<file path="src/rtl/riscv_ctrl_pkg.sv">
// Shared encodings for the RV32I control path: opcodes, FSM states, mux selects.
package riscv_ctrl_pkg;

    localparam int unsigned OPC_W   = 7;
    localparam int unsigned STATE_W = 3;

    // RV32I base opcode groups
    localparam logic [6:0] OPC_OP     = 7'b0110011;
    localparam logic [6:0] OPC_OP_IMM = 7'b0010011;
    localparam logic [6:0] OPC_LOAD   = 7'b0000011;
    localparam logic [6:0] OPC_STORE  = 7'b0100011;
    localparam logic [6:0] OPC_BRANCH = 7'b1100011;
    localparam logic [6:0] OPC_JAL    = 7'b1101111;
    localparam logic [6:0] OPC_JALR   = 7'b1100111;
    localparam logic [6:0] OPC_LUI    = 7'b0110111;
    localparam logic [6:0] OPC_AUIPC  = 7'b0010111;
    localparam logic [6:0] OPC_SYSTEM = 7'b1110011;

    typedef enum logic [2:0] {
        S_IDLE   = 3'd0,
        S_FETCH  = 3'd1,
        S_DECODE = 3'd2,
        S_EXEC   = 3'd3,
        S_MEM    = 3'd4,
        S_WB     = 3'd5,
        S_TRAP   = 3'd6
    } state_t;

    typedef enum logic [3:0] {
        CL_R      = 4'd0,
        CL_IALU   = 4'd1,
        CL_LOAD   = 4'd2,
        CL_STORE  = 4'd3,
        CL_BRANCH = 4'd4,
        CL_JAL    = 4'd5,
        CL_JALR   = 4'd6,
        CL_LUI    = 4'd7,
        CL_AUIPC  = 4'd8,
        CL_NONE   = 4'd9
    } instr_class_t;

    // Immediate generator format select
    localparam logic [2:0] IMM_I     = 3'd0;
    localparam logic [2:0] IMM_ISHMT = 3'd1;
    localparam logic [2:0] IMM_S     = 3'd2;
    localparam logic [2:0] IMM_B     = 3'd3;
    localparam logic [2:0] IMM_U     = 3'd4;
    localparam logic [2:0] IMM_J     = 3'd5;

    // Next-PC select
    localparam logic [1:0] PC_PLUS4 = 2'd0;
    localparam logic [1:0] PC_IMM   = 2'd1;
    localparam logic [1:0] PC_JALR  = 2'd2;

    // Register write-back source select
    localparam logic [1:0] WB_ALU   = 2'd0;
    localparam logic [1:0] WB_MEM   = 2'd1;
    localparam logic [1:0] WB_PC4   = 2'd2;
    localparam logic [1:0] WB_IMM   = 2'd3;

    // Trap cause
    localparam logic [1:0] CAUSE_NONE    = 2'd0;
    localparam logic [1:0] CAUSE_ILLEGAL = 2'd1;
    localparam logic [1:0] CAUSE_TIMEOUT = 2'd2;

endpackage

</file>
<file path="src/rtl/instr_class_dec.sv">
// Combinational opcode/funct3 classifier: instruction class, immediate format, legality.
module instr_class_dec
    import riscv_ctrl_pkg::*;
(
    input  logic [6:0] i_opcode,
    input  logic [2:0] i_funct3,
    output logic [3:0] o_class,
    output logic [2:0] o_imm_sel,
    output logic       o_legal
);

    // Map each base opcode group to its class and immediate format
    always_comb begin
        o_class   = CL_NONE;
        o_imm_sel = IMM_I;
        o_legal   = 1'b1;
        case (i_opcode)
            OPC_OP:     o_class = CL_R;
            OPC_OP_IMM: begin
                o_class   = CL_IALU;
                o_imm_sel = (i_funct3 == 3'd1 || i_funct3 == 3'd5) ? IMM_ISHMT : IMM_I;
            end
            OPC_LOAD:   o_class = CL_LOAD;
            OPC_STORE:  begin o_class = CL_STORE;  o_imm_sel = IMM_S; end
            OPC_BRANCH: begin o_class = CL_BRANCH; o_imm_sel = IMM_B; end
            OPC_JAL:    begin o_class = CL_JAL;    o_imm_sel = IMM_J; end
            OPC_JALR:   o_class = CL_JALR;
            OPC_LUI:    begin o_class = CL_LUI;    o_imm_sel = IMM_U; end
            OPC_AUIPC:  begin o_class = CL_AUIPC;  o_imm_sel = IMM_U; end
            default:    o_legal = 1'b0;
        endcase
    end

endmodule

</file>
<file path="src/rtl/multicycle_ctrl.sv">
// Main control FSM of the multi-cycle RV32I core: sequences fetch/decode/exec/mem/wb,
// owns the memory handshake, memory-wait timeout and retired-instruction counter.
module multicycle_ctrl
    import riscv_ctrl_pkg::*;
#(
    parameter int unsigned MEM_TIMEOUT = 16,
    parameter int unsigned CNT_W       = 32
) (
    input  logic             clk,
    input  logic             rst_n,
    input  logic [6:0]       i_opcode,
    input  logic [2:0]       i_funct3,
    input  logic             i_br_taken,
    input  logic             i_mem_ready,
    output logic             o_mem_req,
    output logic             o_mem_we,
    output logic             o_mem_addr_sel,
    output logic             o_ir_we,
    output logic             o_pc_we,
    output logic [1:0]       o_pc_sel,
    output logic [2:0]       o_imm_sel,
    output logic             o_alu_src_b,
    output logic             o_alu_src_a,
    output logic             o_reg_we,
    output logic [1:0]       o_wb_sel,
    output logic             o_trap,
    output logic [1:0]       o_trap_cause,
    output logic [CNT_W-1:0] o_instret,
    output logic [2:0]       o_state
);

    localparam int unsigned WAIT_W = $clog2(MEM_TIMEOUT + 1);
    localparam logic [WAIT_W-1:0] WAIT_LAST = WAIT_W'(MEM_TIMEOUT - 1);

    state_t            r_state;
    logic [WAIT_W-1:0] r_wait_cnt;
    logic [CNT_W-1:0]  r_instret;
    logic              r_trap;
    logic [1:0]        r_trap_cause;

    logic [3:0]        w_class_raw;
    instr_class_t      w_class;
    logic [2:0]        w_dec_imm_sel;
    logic              w_legal;

    state_t            w_next;
    logic              w_retire;
    logic              w_trap_set;
    logic [1:0]        w_trap_cause_n;
    logic              w_mem_req;
    logic              w_mem_we;
    logic              w_mem_addr_sel;
    logic              w_ir_we;
    logic              w_pc_we;
    logic [1:0]        w_pc_sel;
    logic [2:0]        w_imm_sel;
    logic              w_alu_src_b;
    logic              w_alu_src_a;
    logic              w_reg_we;
    logic [1:0]        w_wb_sel;
    logic              w_wait_clr;
    logic              w_wait_last;

    instr_class_dec u_dec (
        .i_opcode  (i_opcode),
        .i_funct3  (i_funct3),
        .o_class   (w_class_raw),
        .o_imm_sel (w_dec_imm_sel),
        .o_legal   (w_legal)
    );

    assign w_class     = instr_class_t'(w_class_raw);
    assign w_wait_last = (r_wait_cnt == WAIT_LAST);

    // Next-state and strobe generation from the current state and handshake
    always_comb begin
        w_next         = r_state;
        w_retire       = 1'b0;
        w_trap_set     = 1'b0;
        w_trap_cause_n = CAUSE_NONE;
        w_mem_req      = 1'b0;
        w_mem_we       = 1'b0;
        w_mem_addr_sel = 1'b0;
        w_ir_we        = 1'b0;
        w_pc_we        = 1'b0;
        w_pc_sel       = PC_PLUS4;
        w_imm_sel      = IMM_I;
        w_alu_src_b    = 1'b0;
        w_alu_src_a    = 1'b0;
        w_reg_we       = 1'b0;
        w_wb_sel       = WB_ALU;

        // Datapath selects follow the decoded class while an instruction is in flight
        if (r_state == S_DECODE || r_state == S_EXEC || r_state == S_MEM || r_state == S_WB) begin
            w_imm_sel   = w_dec_imm_sel;
            w_alu_src_b = (w_class != CL_R) && (w_class != CL_BRANCH);
            w_alu_src_a = (w_class == CL_AUIPC);
            case (w_class)
                CL_LOAD:         w_wb_sel = WB_MEM;
                CL_JAL, CL_JALR: w_wb_sel = WB_PC4;
                CL_LUI:          w_wb_sel = WB_IMM;
                default:         w_wb_sel = WB_ALU;
            endcase
        end

        case (r_state)
            S_IDLE: w_next = S_FETCH;
            S_FETCH: begin
                w_mem_req = 1'b1;
                if (i_mem_ready) begin
                    w_ir_we = 1'b1;
                    w_next  = S_DECODE;
                end else if (w_wait_last) begin
                    w_next         = S_TRAP;
                    w_trap_set     = 1'b1;
                    w_trap_cause_n = CAUSE_TIMEOUT;
                end
            end
            S_DECODE: begin
                if (w_legal) begin
                    w_next = S_EXEC;
                end else begin
                    w_next         = S_TRAP;
                    w_trap_set     = 1'b1;
                    w_trap_cause_n = CAUSE_ILLEGAL;
                end
            end
            S_EXEC: begin
                case (w_class)
                    CL_BRANCH: begin
                        w_pc_we  = 1'b1;
                        w_pc_sel = i_br_taken ? PC_IMM : PC_PLUS4;
                        w_retire = 1'b1;
                        w_next   = S_FETCH;
                    end
                    CL_LOAD, CL_STORE: w_next = S_MEM;
                    default:           w_next = S_WB;
                endcase
            end
            S_MEM: begin
                w_mem_req      = 1'b1;
                w_mem_addr_sel = 1'b1;
                w_mem_we       = (w_class == CL_STORE);
                if (i_mem_ready) begin
                    if (w_class == CL_STORE) begin
                        w_pc_we  = 1'b1;
                        w_retire = 1'b1;
                        w_next   = S_FETCH;
                    end else begin
                        w_next = S_WB;
                    end
                end else if (w_wait_last) begin
                    w_next         = S_TRAP;
                    w_trap_set     = 1'b1;
                    w_trap_cause_n = CAUSE_TIMEOUT;
                end
            end
            S_WB: begin
                w_reg_we = 1'b1;
                w_pc_we  = 1'b1;
                w_retire = 1'b1;
                w_next   = S_FETCH;
                case (w_class)
                    CL_JAL:  w_pc_sel = PC_IMM;
                    CL_JALR: w_pc_sel = PC_JALR;
                    default: w_pc_sel = PC_PLUS4;
                endcase
            end
            S_TRAP:  w_next = S_TRAP;
            default: w_next = S_IDLE;
        endcase
    end

    // Wait counter restarts whenever a new memory phase begins
    assign w_wait_clr = (w_next != r_state) && (w_next == S_FETCH || w_next == S_MEM);

    // State, wait counter, retire counter and sticky trap registers
    always_ff @(posedge clk or negedge rst_n) begin
        if (!rst_n) begin
            r_state      <= S_IDLE;
            r_wait_cnt   <= '0;
            r_instret    <= '0;
            r_trap       <= 1'b0;
            r_trap_cause <= CAUSE_NONE;
        end else begin
            r_state <= w_next;
            if (w_wait_clr) begin
                r_wait_cnt <= '0;
            end else if (w_mem_req && !i_mem_ready) begin
                r_wait_cnt <= r_wait_cnt + WAIT_W'(1);
            end
            if (w_retire) begin
                r_instret <= r_instret + CNT_W'(1);
            end
            if (w_trap_set) begin
                r_trap       <= 1'b1;
                r_trap_cause <= w_trap_cause_n;
            end
        end
    end

    assign o_mem_req      = w_mem_req;
    assign o_mem_we       = w_mem_we;
    assign o_mem_addr_sel = w_mem_addr_sel;
    assign o_ir_we        = w_ir_we;
    assign o_pc_we        = w_pc_we;
    assign o_pc_sel       = w_pc_sel;
    assign o_imm_sel      = w_imm_sel;
    assign o_alu_src_b    = w_alu_src_b;
    assign o_alu_src_a    = w_alu_src_a;
    assign o_reg_we       = w_reg_we;
    assign o_wb_sel       = w_wb_sel;
    assign o_trap         = r_trap;
    assign o_trap_cause   = r_trap_cause;
    assign o_instret      = r_instret;
    assign o_state        = r_state;

endmodule

</file>
<file path="config.mk">
export PLATFORM = asap7
export DESIGN_NAME = multicycle_ctrl
export DESIGN_NICKNAME = d
export VERILOG_FILES = /design/src/rtl/riscv_ctrl_pkg.sv /design/src/rtl/instr_class_dec.sv /design/src/rtl/multicycle_ctrl.sv
export SDC_FILE = /design/constraint.sdc
export NUM_CORES = 1
export LEC_CHECK = 0
export BUFFER_PORTS_ARGS = -buffer_cell BUFx2_ASAP7_75t_R
export CAP_MARGIN = 20
export CORE_AREA = 1 1 14.5 10.7
export CORNER = BC
export DETAILED_ROUTE_END_ITERATION = 10
export DIE_AREA = 0 0 15.5 11.7
export PLACE_DENSITY = 0.66
export SLEW_MARGIN = 20
export SYNTH_ARGS = -nofsm -noshare
export SYNTH_HDL_FRONTEND = slang
export SYNTH_HIERARCHICAL = 1
export SYNTH_MINIMUM_KEEP_SIZE = 0
export SYNTH_SLANG_ARGS = --single-unit
</file>
<file path="constraint.sdc">
# times in ps, capacitances in fF
create_clock -name clk -period 769 [get_ports clk]
set_input_delay 153.8 -clock clk [delete_from_list [all_inputs] [get_ports clk]]
set_output_delay 153.8 -clock clk [all_outputs]
set_load 1 [all_outputs]
</file>
==> results_dict.tcl, run 1 <==
set metrics [dict create \
    drt-wirelength-per-cell_um 1.81 \
    async_reset_ff_frac 1.00 \
    top_usage_layer "M2" \
    hold_buffers 0 \
    drive_gt1_frac 0.353 \
    slew_viol_final 0 \
    cap_violations 0 \
    ys_seq_area_frac 0.373 \
    clk_pin_slew_ps 19 \
    overflow 0 \
    grt_max_degree 44 \
    yosys_register_bits 43 \
    synthToLayoutAreaGrowth_pct 18.2 \
    num-nets-final 429 \
    rows 35 \
    dpl.cell_count 478 \
    yosysTopAreaCell "DFFASRHQNx1" \
    die_width_um 15.5 \
    worstPathRequired_ps 615 \
    ys_types 43 \
    num_antenna_cells 0 \
    m3_usage 0.108 \
    die_h_um 11.7 \
    cts_tree "built" \
    rsz0062_at_grt "no" \
    boundaryPins 67 \
    period_minus_slack_ps 591 \
    final_common_cell "BUFx2" \
    final_cell_mix "66 x BUFx2, 49 x INVx1, 43 x DFFASRHQNx1, 43 x TIEHIx1, 24 x XNOR2x2" \
    dp_hpwl_um 682 \
    seqCellArea_um2 16.3 \
    ant_nets 0 \
    h-tree-depth 2 \
    p_leak_nw 28.1 \
    start_kind "input pin" \
    fillers 642 \
    fin_worst_skew_ps 2.71 \
    vdd_drop_max_mv 1.44 \
    drtIter0Drc 77 \
    cts_buffers 5 \
    port-buffer-count 65 \
    clkSinkCount 43 \
    cp-end-kind "primary output" \
    synth_top_area_share 0.373 \
    status "finished clean" \
    layout.cells.non_filler 486 \
    core_um2 127 \
    final.setup.tns_ps 0 \
    max_freq_mhz 1690 \
    drt_drc_violations_left 0 \
    insertion_delay_ps 43 \
    via_per_inst 6.67 \
    grt_pass1_vias 2962 \
    syn_area_per_cell_um2 0.140 \
    clock_path_buffers 2 \
    ys.flop_type "DFFASRHQNx1" \
    m2_usage 0.144 \
    p_per_area_mw_per_mm2 5590 \
    fin_crit_sh 0.769 \
    synthTopCellsByArea "DFFASRHQNx1 37%, XNOR2x2 8.8%, INVx1 4.9%, OR4x1 4.7%, XNOR2x1 4.4%" \
    gp_congestion 0.578 \
    arrival_ps 437 \
    post-cts-setup-buffers 0 \
    syn_inst 313 \
    path_max_fanout 20 \
    wirelength_um 878 \
    path_class "input pin to primary output" \
    gr-usage-m4 0.0193 \
    start_util 0.344 \
    worstMarginPinSlew_ps 150 \
    yosysWarnings 33 \
    root_buffer "BUFx4" \
    post_cts_resized 0 \
    grt_pass1_wl_um 1420 \
    grt_usage 0.0591 \
    drt_first_pass_iters 4 \
    max_slew_margin 0.532 \
    num_vias 3240 \
    synth_area_um2 43.8 \
    setup_viol 0 \
    die-area_um2 181 \
    multi_input_area_um2 23.3 \
    finalHoldViolations 0 \
    hp-class "register to register" \
]
registers in the layout, indices dropped and copies added, names as in the netlist:
register	count
r_wait_cnt	5
o_state	3
o_trap	1
o_trap_cause	2
o_instret	32
metal layers:
metal,up-vias,routed length (um)
M1,1207,-
M2,1765,354
M3,210,390
M4,58,86
M5,0,46
M6,0,0
M7,-,0
cells in the mapped netlist, types with 2 or more instances:
library cell / instances
AO32x1: 2
OA211x2: 4
AND4x1: 9
BUFx3: 2
XNOR2x1: 11
AND4x2: 2
INVx1: 49
AO221x1: 2
AND3x1: 17
AND5x2: 2
INVx2: 4
OAI21x1: 5
OR2x2: 7
AOI21x1: 2
BUFx6f: 9
AND2x2: 16
AO21x1: 9
NAND2x1: 6
NOR2x1: 17
OR4x1: 20
NOR3x1: 4
OA21x2: 3
DFFASRHQNx1: 43
OR3x1: 14
AND5x1: 2
OR5x1: 9
AND3x2: 4
XNOR2x2: 24
logic make-up after synthesis:
family                 Yosys count  synth area share
AO/OA/AOI/OAI                   34            0.0940
XOR/XNOR                        37             0.140
flip-flops                      43             0.373
other                            1           0.00100
buffers and inverters           67            0.0940
AND/OR/NAND/NOR                131             0.299
power by group:
| group | total (W) | internal (W) | switching [W] | leakage [nW] |
|---|---|---|---|---|
| Combinational | 0.000139 | 0.0000656 | 0.0000735 | 22.7 |
| Clock | 0.0000552 | 0.0000268 | 0.0000284 | 0.718 |
| Sequential | 0.0000949 | 0.0000763 | 0.0000186 | 4.76 |
| Total | 0.000289 | 0.000169 | 0.000120 | 28.1 |
final timing paths:
| check | end | slack, ps | from | depth (start not counted) |
|---|---|---|---|---|
| min in group asynchronous | o_instret[13] | 138 | rst_n | 1 |
| max in group asynchronous | o_instret[22] | 601 | rst_n | 1 |
| worst max register to register | o_instret[30] | 462 | o_state[1] | 6 |
| worst max-delay path | o_pc_we | 178 | i_opcode[4] | 10 |
| worst min-delay path | o_trap_cause[0] | 38 | o_trap_cause[0] | 1 |
| worst min register to register | o_trap_cause[0] | 38 | o_trap_cause[0] | 1 |
critical path, stage by stage:
cell and delay, ps:
BUFx2 20, XNOR2x1 20, AO32x1 21, NOR2x1 8, OR3x2 33, AND2x2 21, AO31x2 16, AOI22x1 49
INVx1 60, BUFx2 29
stage by stage:
stage                     hold WS, ps  setup slack [ps]  utilization  total power, W  area (um^2)
after floorplan                  36.9               293            -        0.000216         45.6
after global placement           38.6               183        0.400        0.000235         50.8
after detailed placement         38.5               181        0.400        0.000235         50.8
after CTS                        38.6               180        0.407        0.000291         51.7
after global routing             39.6               167        0.407        0.000301         51.7
final                            38.5               178        0.407        0.000289         51.7
final cells by class:
class                      instances  area share
clock buffer                       7      0.0158
clock inverter                     1     0.00169
inverter                          55      0.0493
multi-input combinational        202       0.451
sequential                        43       0.315
tap                               70      0.0395
tie                               43      0.0364
timing repair buffer              65      0.0916
Note: power is estimated with default switching activity, not from simulation.
==> inputs of run 2 (changes only) <==
--- a/config.mk
+++ b/config.mk
@@ -5,13 +5,14 @@
 export SDC_FILE = /design/constraint.sdc
 export NUM_CORES = 1
 export LEC_CHECK = 0
+export ABC_AREA = 1
 export BUFFER_PORTS_ARGS = -buffer_cell BUFx2_ASAP7_75t_R
 export CAP_MARGIN = 20
-export CORE_AREA = 1 1 14.5 10.7
+export CORE_AREA = 1 1 15.2 11.2
 export CORNER = BC
 export DETAILED_ROUTE_END_ITERATION = 10
-export DIE_AREA = 0 0 15.5 11.7
-export PLACE_DENSITY = 0.66
+export DIE_AREA = 0 0 16.2 12.2
+export PLACE_DENSITY = 0.65
 export SLEW_MARGIN = 20
 export SYNTH_ARGS = -nofsm -noshare
 export SYNTH_HDL_FRONTEND = slang
==> constraint.sdc (replaced) <==
# times in ps, capacitances in fF
create_clock -name clk -period 590 [get_ports clk]
set_input_delay 118 -clock clk [delete_from_list [all_inputs] [get_ports clk]]
set_output_delay 118 -clock clk [all_outputs]
set_load 1 [all_outputs]
==> run 2 against run 1 <==
  * Cell count is 14% higher
  * Sequential share of layout area is 2.9 points lower
  * Clock power is 30% higher
  * Non-clock buffer count stayed put
  * Synthesized area is 10% higher
  * Combinational power is 59% higher
  * Cell area is 10% higher
  * Synthesized cell count is 19% higher
  * Critical endpoint unchanged
==> results_dict.tcl, run 2 <==
set metrics [dict create \
    cp-end-kind "primary output" \
    grt_pass1_vias 3158 \
    ys.flop_type "DFFASRHQNx1" \
    largest_reg_flops 32 \
    drt-wirelength-per-cell_um 1.62 \
    vdd_drop_max_mv 1.73 \
    critPathMaxStageDelay_ps 26 \
    path_class "input pin to primary output" \
    arrival_ps 348 \
    post_cts_resized 0 \
    grt_max_degree 44 \
    die_h_um 12.2 \
    cts_buffers 5 \
    yosysTopAreaCell "DFFASRHQNx1" \
    drive_gt1_frac 0.313 \
    hold_buffers 0 \
    seq_power_share 0.331 \
    num_vias 3196 \
    r2r_slack_ps 328 \
    dpl.cell_count 548 \
    setup_viol 0 \
    crit_slowest_cell "NAND2x2" \
    p_int_w 0.000237 \
    synthToLayoutAreaGrowth_pct 18.3 \
    ys_types 29 \
    drtIter0Drc 56 \
    ant_nets 0 \
    drt_first_pass_iters 3 \
    yosysWarnings 33 \
    gp_congestion 0.536 \
    fin_crit_sh 0.790 \
    clock_path_buffers 2 \
    grt_usage 0.0576 \
    final.setup.tns_ps 0 \
    clk_pin_slew_ps 18 \
    fin_area_um2 57.1 \
    p_leak_nw 32.0 \
    max_slew_margin 0.520 \
    max_freq_mhz 2150 \
    crit_chain "BUFx2 -> INVx4 -> NAND2x2 -> NOR2x2 -> NAND2x2 -> AND2x2 -> OAI21x1 -> NOR2x1 -> INVx1 -> NOR2x1 -> AOI21x1 -> NAND2x2 -> BUFx2" \
    start_kind "input pin" \
    clkPwrFrac 0.164 \
    multi_input_area_um2 27.3 \
    wirelength_um 901 \
    path_max_fanout 14 \
    num_antenna_cells 0 \
    combPwrFrac 0.505 \
    fillers 711 \
    synth_top_area_share 0.338 \
    synth_commonest_cells "69 x INVx1, 58 x NOR2x1, 43 x DFFASRHQNx1" \
    final_cell_mix "69 x INVx1, 67 x BUFx2, 58 x NOR2x1" \
    die_width_um 16.2 \
    synthTopCellsByArea "DFFASRHQNx1 34%, NOR2x1 11%, XOR2x2 7.6%, NAND2x1 7.3%, INVx1 6.3%" \
    syn_area_per_cell_um2 0.129 \
    cts_tree "built" \
    slew_viol_final 0 \
    async_reset_ff_frac 1.00 \
    power_switching_w 0.000201 \
    finalHoldViolations 0 \
    fin_worst_skew_ps 2.93 \
    path_common_cell "NAND2x2" \
    start_util 0.341 \
    port-buffer-count 65 \
    drt_drc_violations_left 0 \
    insertion_delay_ps 42 \
    die-area_um2 198 \
    root_buffer "BUFx4" \
    place_area_um2 56.2 \
    syn_inst 373 \
    period_minus_slack_ps 466 \
    p_per_area_mw_per_mm2 7660 \
    seqCellArea_um2 16.3 \
    post-cts-setup-buffers 0 \
    num-nets-final 495 \
    rsz0062_at_grt "no" \
    worstPathRequired_ps 472 \
    final_common_cell "INVx1" \
    grt_pass1_wl_um 1490 \
    hp-class "register to register" \
    h-tree-depth 2 \
    worstMarginPinSlew_ps 154 \
    overflow 0 \
    core_um2 141 \
    ys_seq_area_frac 0.338 \
    switching_share 0.459 \
    status "finished clean" \
    yosys_register_bits 43 \
    synth.most_common_cell "INVx1" \
    via_per_inst 5.75 \
    dp_hpwl_um 751 \
    rows 37 \
    cap_violations 0 \
    synth_area_um2 48.2 \
    clkSinkCount 43 \
    layout.cells.non_filler 556 \
    boundaryPins 67 \
]
==> run 2: changes by cell type after synthesis, sizes merged, moves of 14 or more <==
| cell | delta |
|---|---|
| NOR2 | +49 |
| NAND2 | +47 |
| XNOR2 | -34 |
| INV | +23 |
| XOR2 | +21 |
| OR4 | -16 |
| NAND3 | +15 |
| AOI21 | +14 |
| OR3 | -14 |
==> run 2: kinds of logic (layout without fill, tap and decap cells) <==
family / Yosys count / count (layout) / synth area share
AOI/OAI and AO/OA: 43 / 43 / 0.0973
xor gates and xnor gates: 24 / 24 / 0.0798
buffers and inverters: 84 / 151 / 0.0949
DFF: 43 / 43 / 0.338
other: 1 / 43 / 0.000907
and+or+nand+nor: 178 / 178 / 0.389
==> run 2: path summary, 6_finish.rpt <==
check	endpoint	startpoint	cells past startpoint
setup / recovery	o_pc_we	i_opcode[4]	13
hold reg to reg	o_trap_cause[1]	o_trap_cause[1]	1
max in group asynchronous	o_state[2]	rst_n	1
setup reg to reg	o_instret[30]	o_state[1]	9
hold / removal	o_trap_cause[1]	o_trap_cause[1]	1
min in group asynchronous	o_instret[14]	rst_n	1
==> run 2: layout make-up <==
type / instances / share of cell area
multi-input combinational: 245 / 0.479
timing repair buffer: 65 / 0.0831
tap: 74 / 0.0378
inverter: 78 / 0.0662
sequential: 43 / 0.286
clock buffer: 8 / 0.0156
tie: 43 / 0.0330
==> run 2: power by group through the flow <==
stage | Sequential [W] | Combinational [W] | Clock, W
after floorplan | 0.000136 | 0.000196 | 0
after global placement | 0.000147 | 0.000221 | 0
after detailed placement | 0.000148 | 0.000223 | 0
after CTS | 0.000145 | 0.000224 | 0.0000731
after global routing | 0.000146 | 0.000234 | 0.0000759
final | 0.000145 | 0.000221 | 0.0000718
==> run 2: worst max-delay path: cells and delay by family <==
kind | cells | cell delay, ps
simple gates | 7 | 126
buf+inv | 4 | 61
compound gates | 2 | 32
==> run 2: through the flow <==
stage          setup WS, ps  total power, W   util  hold WS, ps
2_1_floorplan           183        0.000332      -         37.0
6_report                124        0.000437  0.404         39.1
4_1_cts                 124        0.000442  0.404         39.8
3_5_place_dp            124        0.000371  0.397         39.6
3_3_place_gp            129        0.000368  0.397         38.5
5_1_grt                 110        0.000456  0.404         40.5
==> run 2: layer usage <==
| layer | up-vias | routed length [um] | track usage |
|---|---|---|---|
| M4 | 52 | 80 | 0.0204 |
| M1 | 1299 | - | - |
| M5 | 0 | 47 | 0.0184 |
| M6 | 0 | 0 | 0 |
| M3 | 163 | 385 | 0.102 |
| M7 | - | 0 | 0 |
| M2 | 1682 | 389 | 0.143 |
==> inputs of run 3 (changes only) <==
--- a/config.mk
+++ b/config.mk
@@ -5,14 +5,14 @@
 export SDC_FILE = /design/constraint.sdc
 export NUM_CORES = 1
 export LEC_CHECK = 0
-export ABC_AREA = 1
+export ABC_AREA = 0
 export BUFFER_PORTS_ARGS = -buffer_cell BUFx2_ASAP7_75t_R
 export CAP_MARGIN = 20
-export CORE_AREA = 1 1 15.2 11.2
+export CORE_AREA = 1 1 14.5 10.7
 export CORNER = BC
 export DETAILED_ROUTE_END_ITERATION = 10
-export DIE_AREA = 0 0 16.2 12.2
-export PLACE_DENSITY = 0.65
+export DIE_AREA = 0 0 15.5 11.7
+export PLACE_DENSITY = 0.68
 export SLEW_MARGIN = 20
 export SYNTH_ARGS = -nofsm -noshare
 export SYNTH_HDL_FRONTEND = slang
==> constraint.sdc (replaced) <==
# times in ps, capacitances in fF
create_clock -name clk -period 420 [get_ports clk]
set_input_delay 84 -clock clk [delete_from_list [all_inputs] [get_ports clk]]
set_output_delay 84 -clock clk [all_outputs]
set_load 1 [all_outputs]
==> run 3 against run 2 <==
  * Worst setup slack got worse by 53 ps
  * Flip-flop and latch count unchanged
  * Clock power increased by 42%
  * Non-clock buffer count increased by 2
  * Combinational power increased by 17%
  * Cell area decreased by 9.0%
  * Global-route usage about the same
  * Clock skew increased by 0.20 ps
  * Critical path depth decreased by 3
==> results_dict.tcl, run 3 (same netlist as run 1, synthesis figures left out) <==
set metrics [dict create \
    fin_worst_skew_ps 3.13 \
    max_freq_mhz 2860 \
    ant_nets 0 \
    finalHoldViolations 0 \
    hp-start "o_trap_cause[0]" \
    grt_pass1_vias 3017 \
    boundaryPins 67 \
    arrival_ps 266 \
    worstMarginPinSlew_ps 162 \
    power_switching_w 0.000225 \
    period_minus_slack_ps 350 \
    post_cts_resized 0 \
    grt_usage 0.0575 \
    h-tree-depth 2 \
    rsz0062_at_grt "no" \
    dp_hpwl_um 674 \
    cap_violations 0 \
    path_class "input pin to primary output" \
    hp-class "register to register" \
    path_max_fanout 7 \
    max_slew_margin 0.493 \
    num-nets-final 431 \
    port-buffer-count 65 \
    drtIter0Drc 70 \
    crit-reg2reg-launch "o_state[1]" \
    die_h_um 11.7 \
    drt-wirelength-per-cell_um 1.76 \
    clk_pin_slew_ps 19 \
    m3WireLength_um 384 \
    p_leak_nw 28.4 \
    final_common_cell "BUFx2" \
    dpl.cell_count 480 \
    worstPathRequired_ps 336 \
    p_per_area_mw_per_mm2 10300 \
    cts_tree "built" \
    clkPwrFrac 0.191 \
    start_kind "input pin" \
    start_util 0.344 \
    m2_length_um 358 \
    final_cell_mix "65 x BUFx2, 49 x INVx1, 43 x DFFASRHQNx1, 43 x TIEHIx1, 24 x XNOR2x2" \
    hold_buffers 0 \
    cp-end-kind "primary output" \
    seq_power_share 0.325 \
    wl_m4_um 79 \
    total_power_w 0.000535 \
    vdd_drop_max_mv 2.28 \
    die-area_um2 181 \
    clkSinkCount 43 \
    num_vias 3221 \
    core_um2 127 \
    die_width_um 15.5 \
    overflow 0 \
    rows 35 \
    largest_reg_flops 32 \
    insertion_delay_ps 43 \
    switching_share 0.420 \
    critPathLaunch "i_opcode[4]" \
    synthToLayoutAreaGrowth_pct 18.6 \
    final.setup.tns_ps 0 \
    cts_buffers 5 \
    post-cts-setup-buffers 0 \
    drt_drc_violations_left 0 \
    layout.cells.non_filler 488 \
    grt_pass1_wl_um 1390 \
    drt_first_pass_iters 4 \
    rr_worst_depth 7 \
    final_util 0.408 \
    drive_gt1_frac 0.356 \
    gp_congestion 0.565 \
    status "finished clean" \
    fin_crit_sh 0.832 \
    root_buffer "BUFx4" \
    clock_path_buffers 2 \
    slew_viol_final 0 \
    p_int_w 0.000311 \
    via_per_inst 6.60 \
    grt_max_degree 44 \
    combPwrFrac 0.484 \
    holdWs_ps 38.6 \
    setup_viol 0 \
    dr.max_layer_used "M5" \
    num_antenna_cells 0 \
    wirelength_um 861 \
    hold_path_depth 1 \
]
[run 3: cell types whose count changed in the layout (fill, tap and decap cells not counted), moves of 16 or more]
cell	delta
OR4x1	+16
NOR2x1	-41
INVx1	-20
NAND2x1	-34
XNOR2x2	+23
XOR2x2	-22
[run 3: cell type report]
cell class / instances / area, um^2
timing repair buffer: 67 / 4.91
fill: 636 / 75.2
tap: 70 / 2.04
inverter: 55 / 2.55
clock buffer: 6 / 0.744
tie: 43 / 1.88
clock inverter: 2 / 0.175
multi-input combinational: 202 / 23.3
sequential: 43 / 16.3
[run 3: path summary, 6_finish.rpt]
kind,endpoint,slack (ps)
max in group asynchronous,o_instret[18],323
min reg2reg,o_trap_cause[0],39
max,o_pc_we,70
min,o_trap_cause[0],39
max reg2reg,o_instret[21],176
min in group asynchronous,o_instret[6],60
[run 3: power by group through the flow]
stage	clock, W	sequential (W)	combinational [W]
after floorplan	0	0.000160	0.000236
after global placement	0	0.000177	0.000257
after detailed placement	0	0.000177	0.000258
after CTS	0.000105	0.000174	0.000259
after global routing	0.000110	0.000176	0.000270
final	0.000102	0.000174	0.000259
[run 3: metal layers]
| metal | vias up | global-route usage |
|---|---|---|
| M2 | 1744 | 0.146 |
| M4 | 55 | 0.0187 |
| M1 | 1211 | - |
| M7 | - | 0 |
| M3 | 211 | 0.0999 |
| M6 | 0 | 0 |
| M5 | 0 | 0.0187 |
[run 3: critical path, cell delays in order]
cell     delay (ps)
BUFx2            20
XNOR2x1          20
AO32x1           21
NOR2x1            8
OR3x2            33
AND2x2           20
AO31x2           15
AOI22x1          14
INVx1            11
BUFx2            16
[run 3: stage by stage]
| stage | setup WS [ps] | area, um^2 |
|---|---|---|
| after floorplan | 83.7 | 45.6 |
| after global placement | 72.7 | 51.0 |
| after detailed placement | 70.5 | 51.0 |
| after CTS | 70.4 | 51.9 |
| after global routing | 65.0 | 51.9 |
| final | 70.5 | 51.9 |
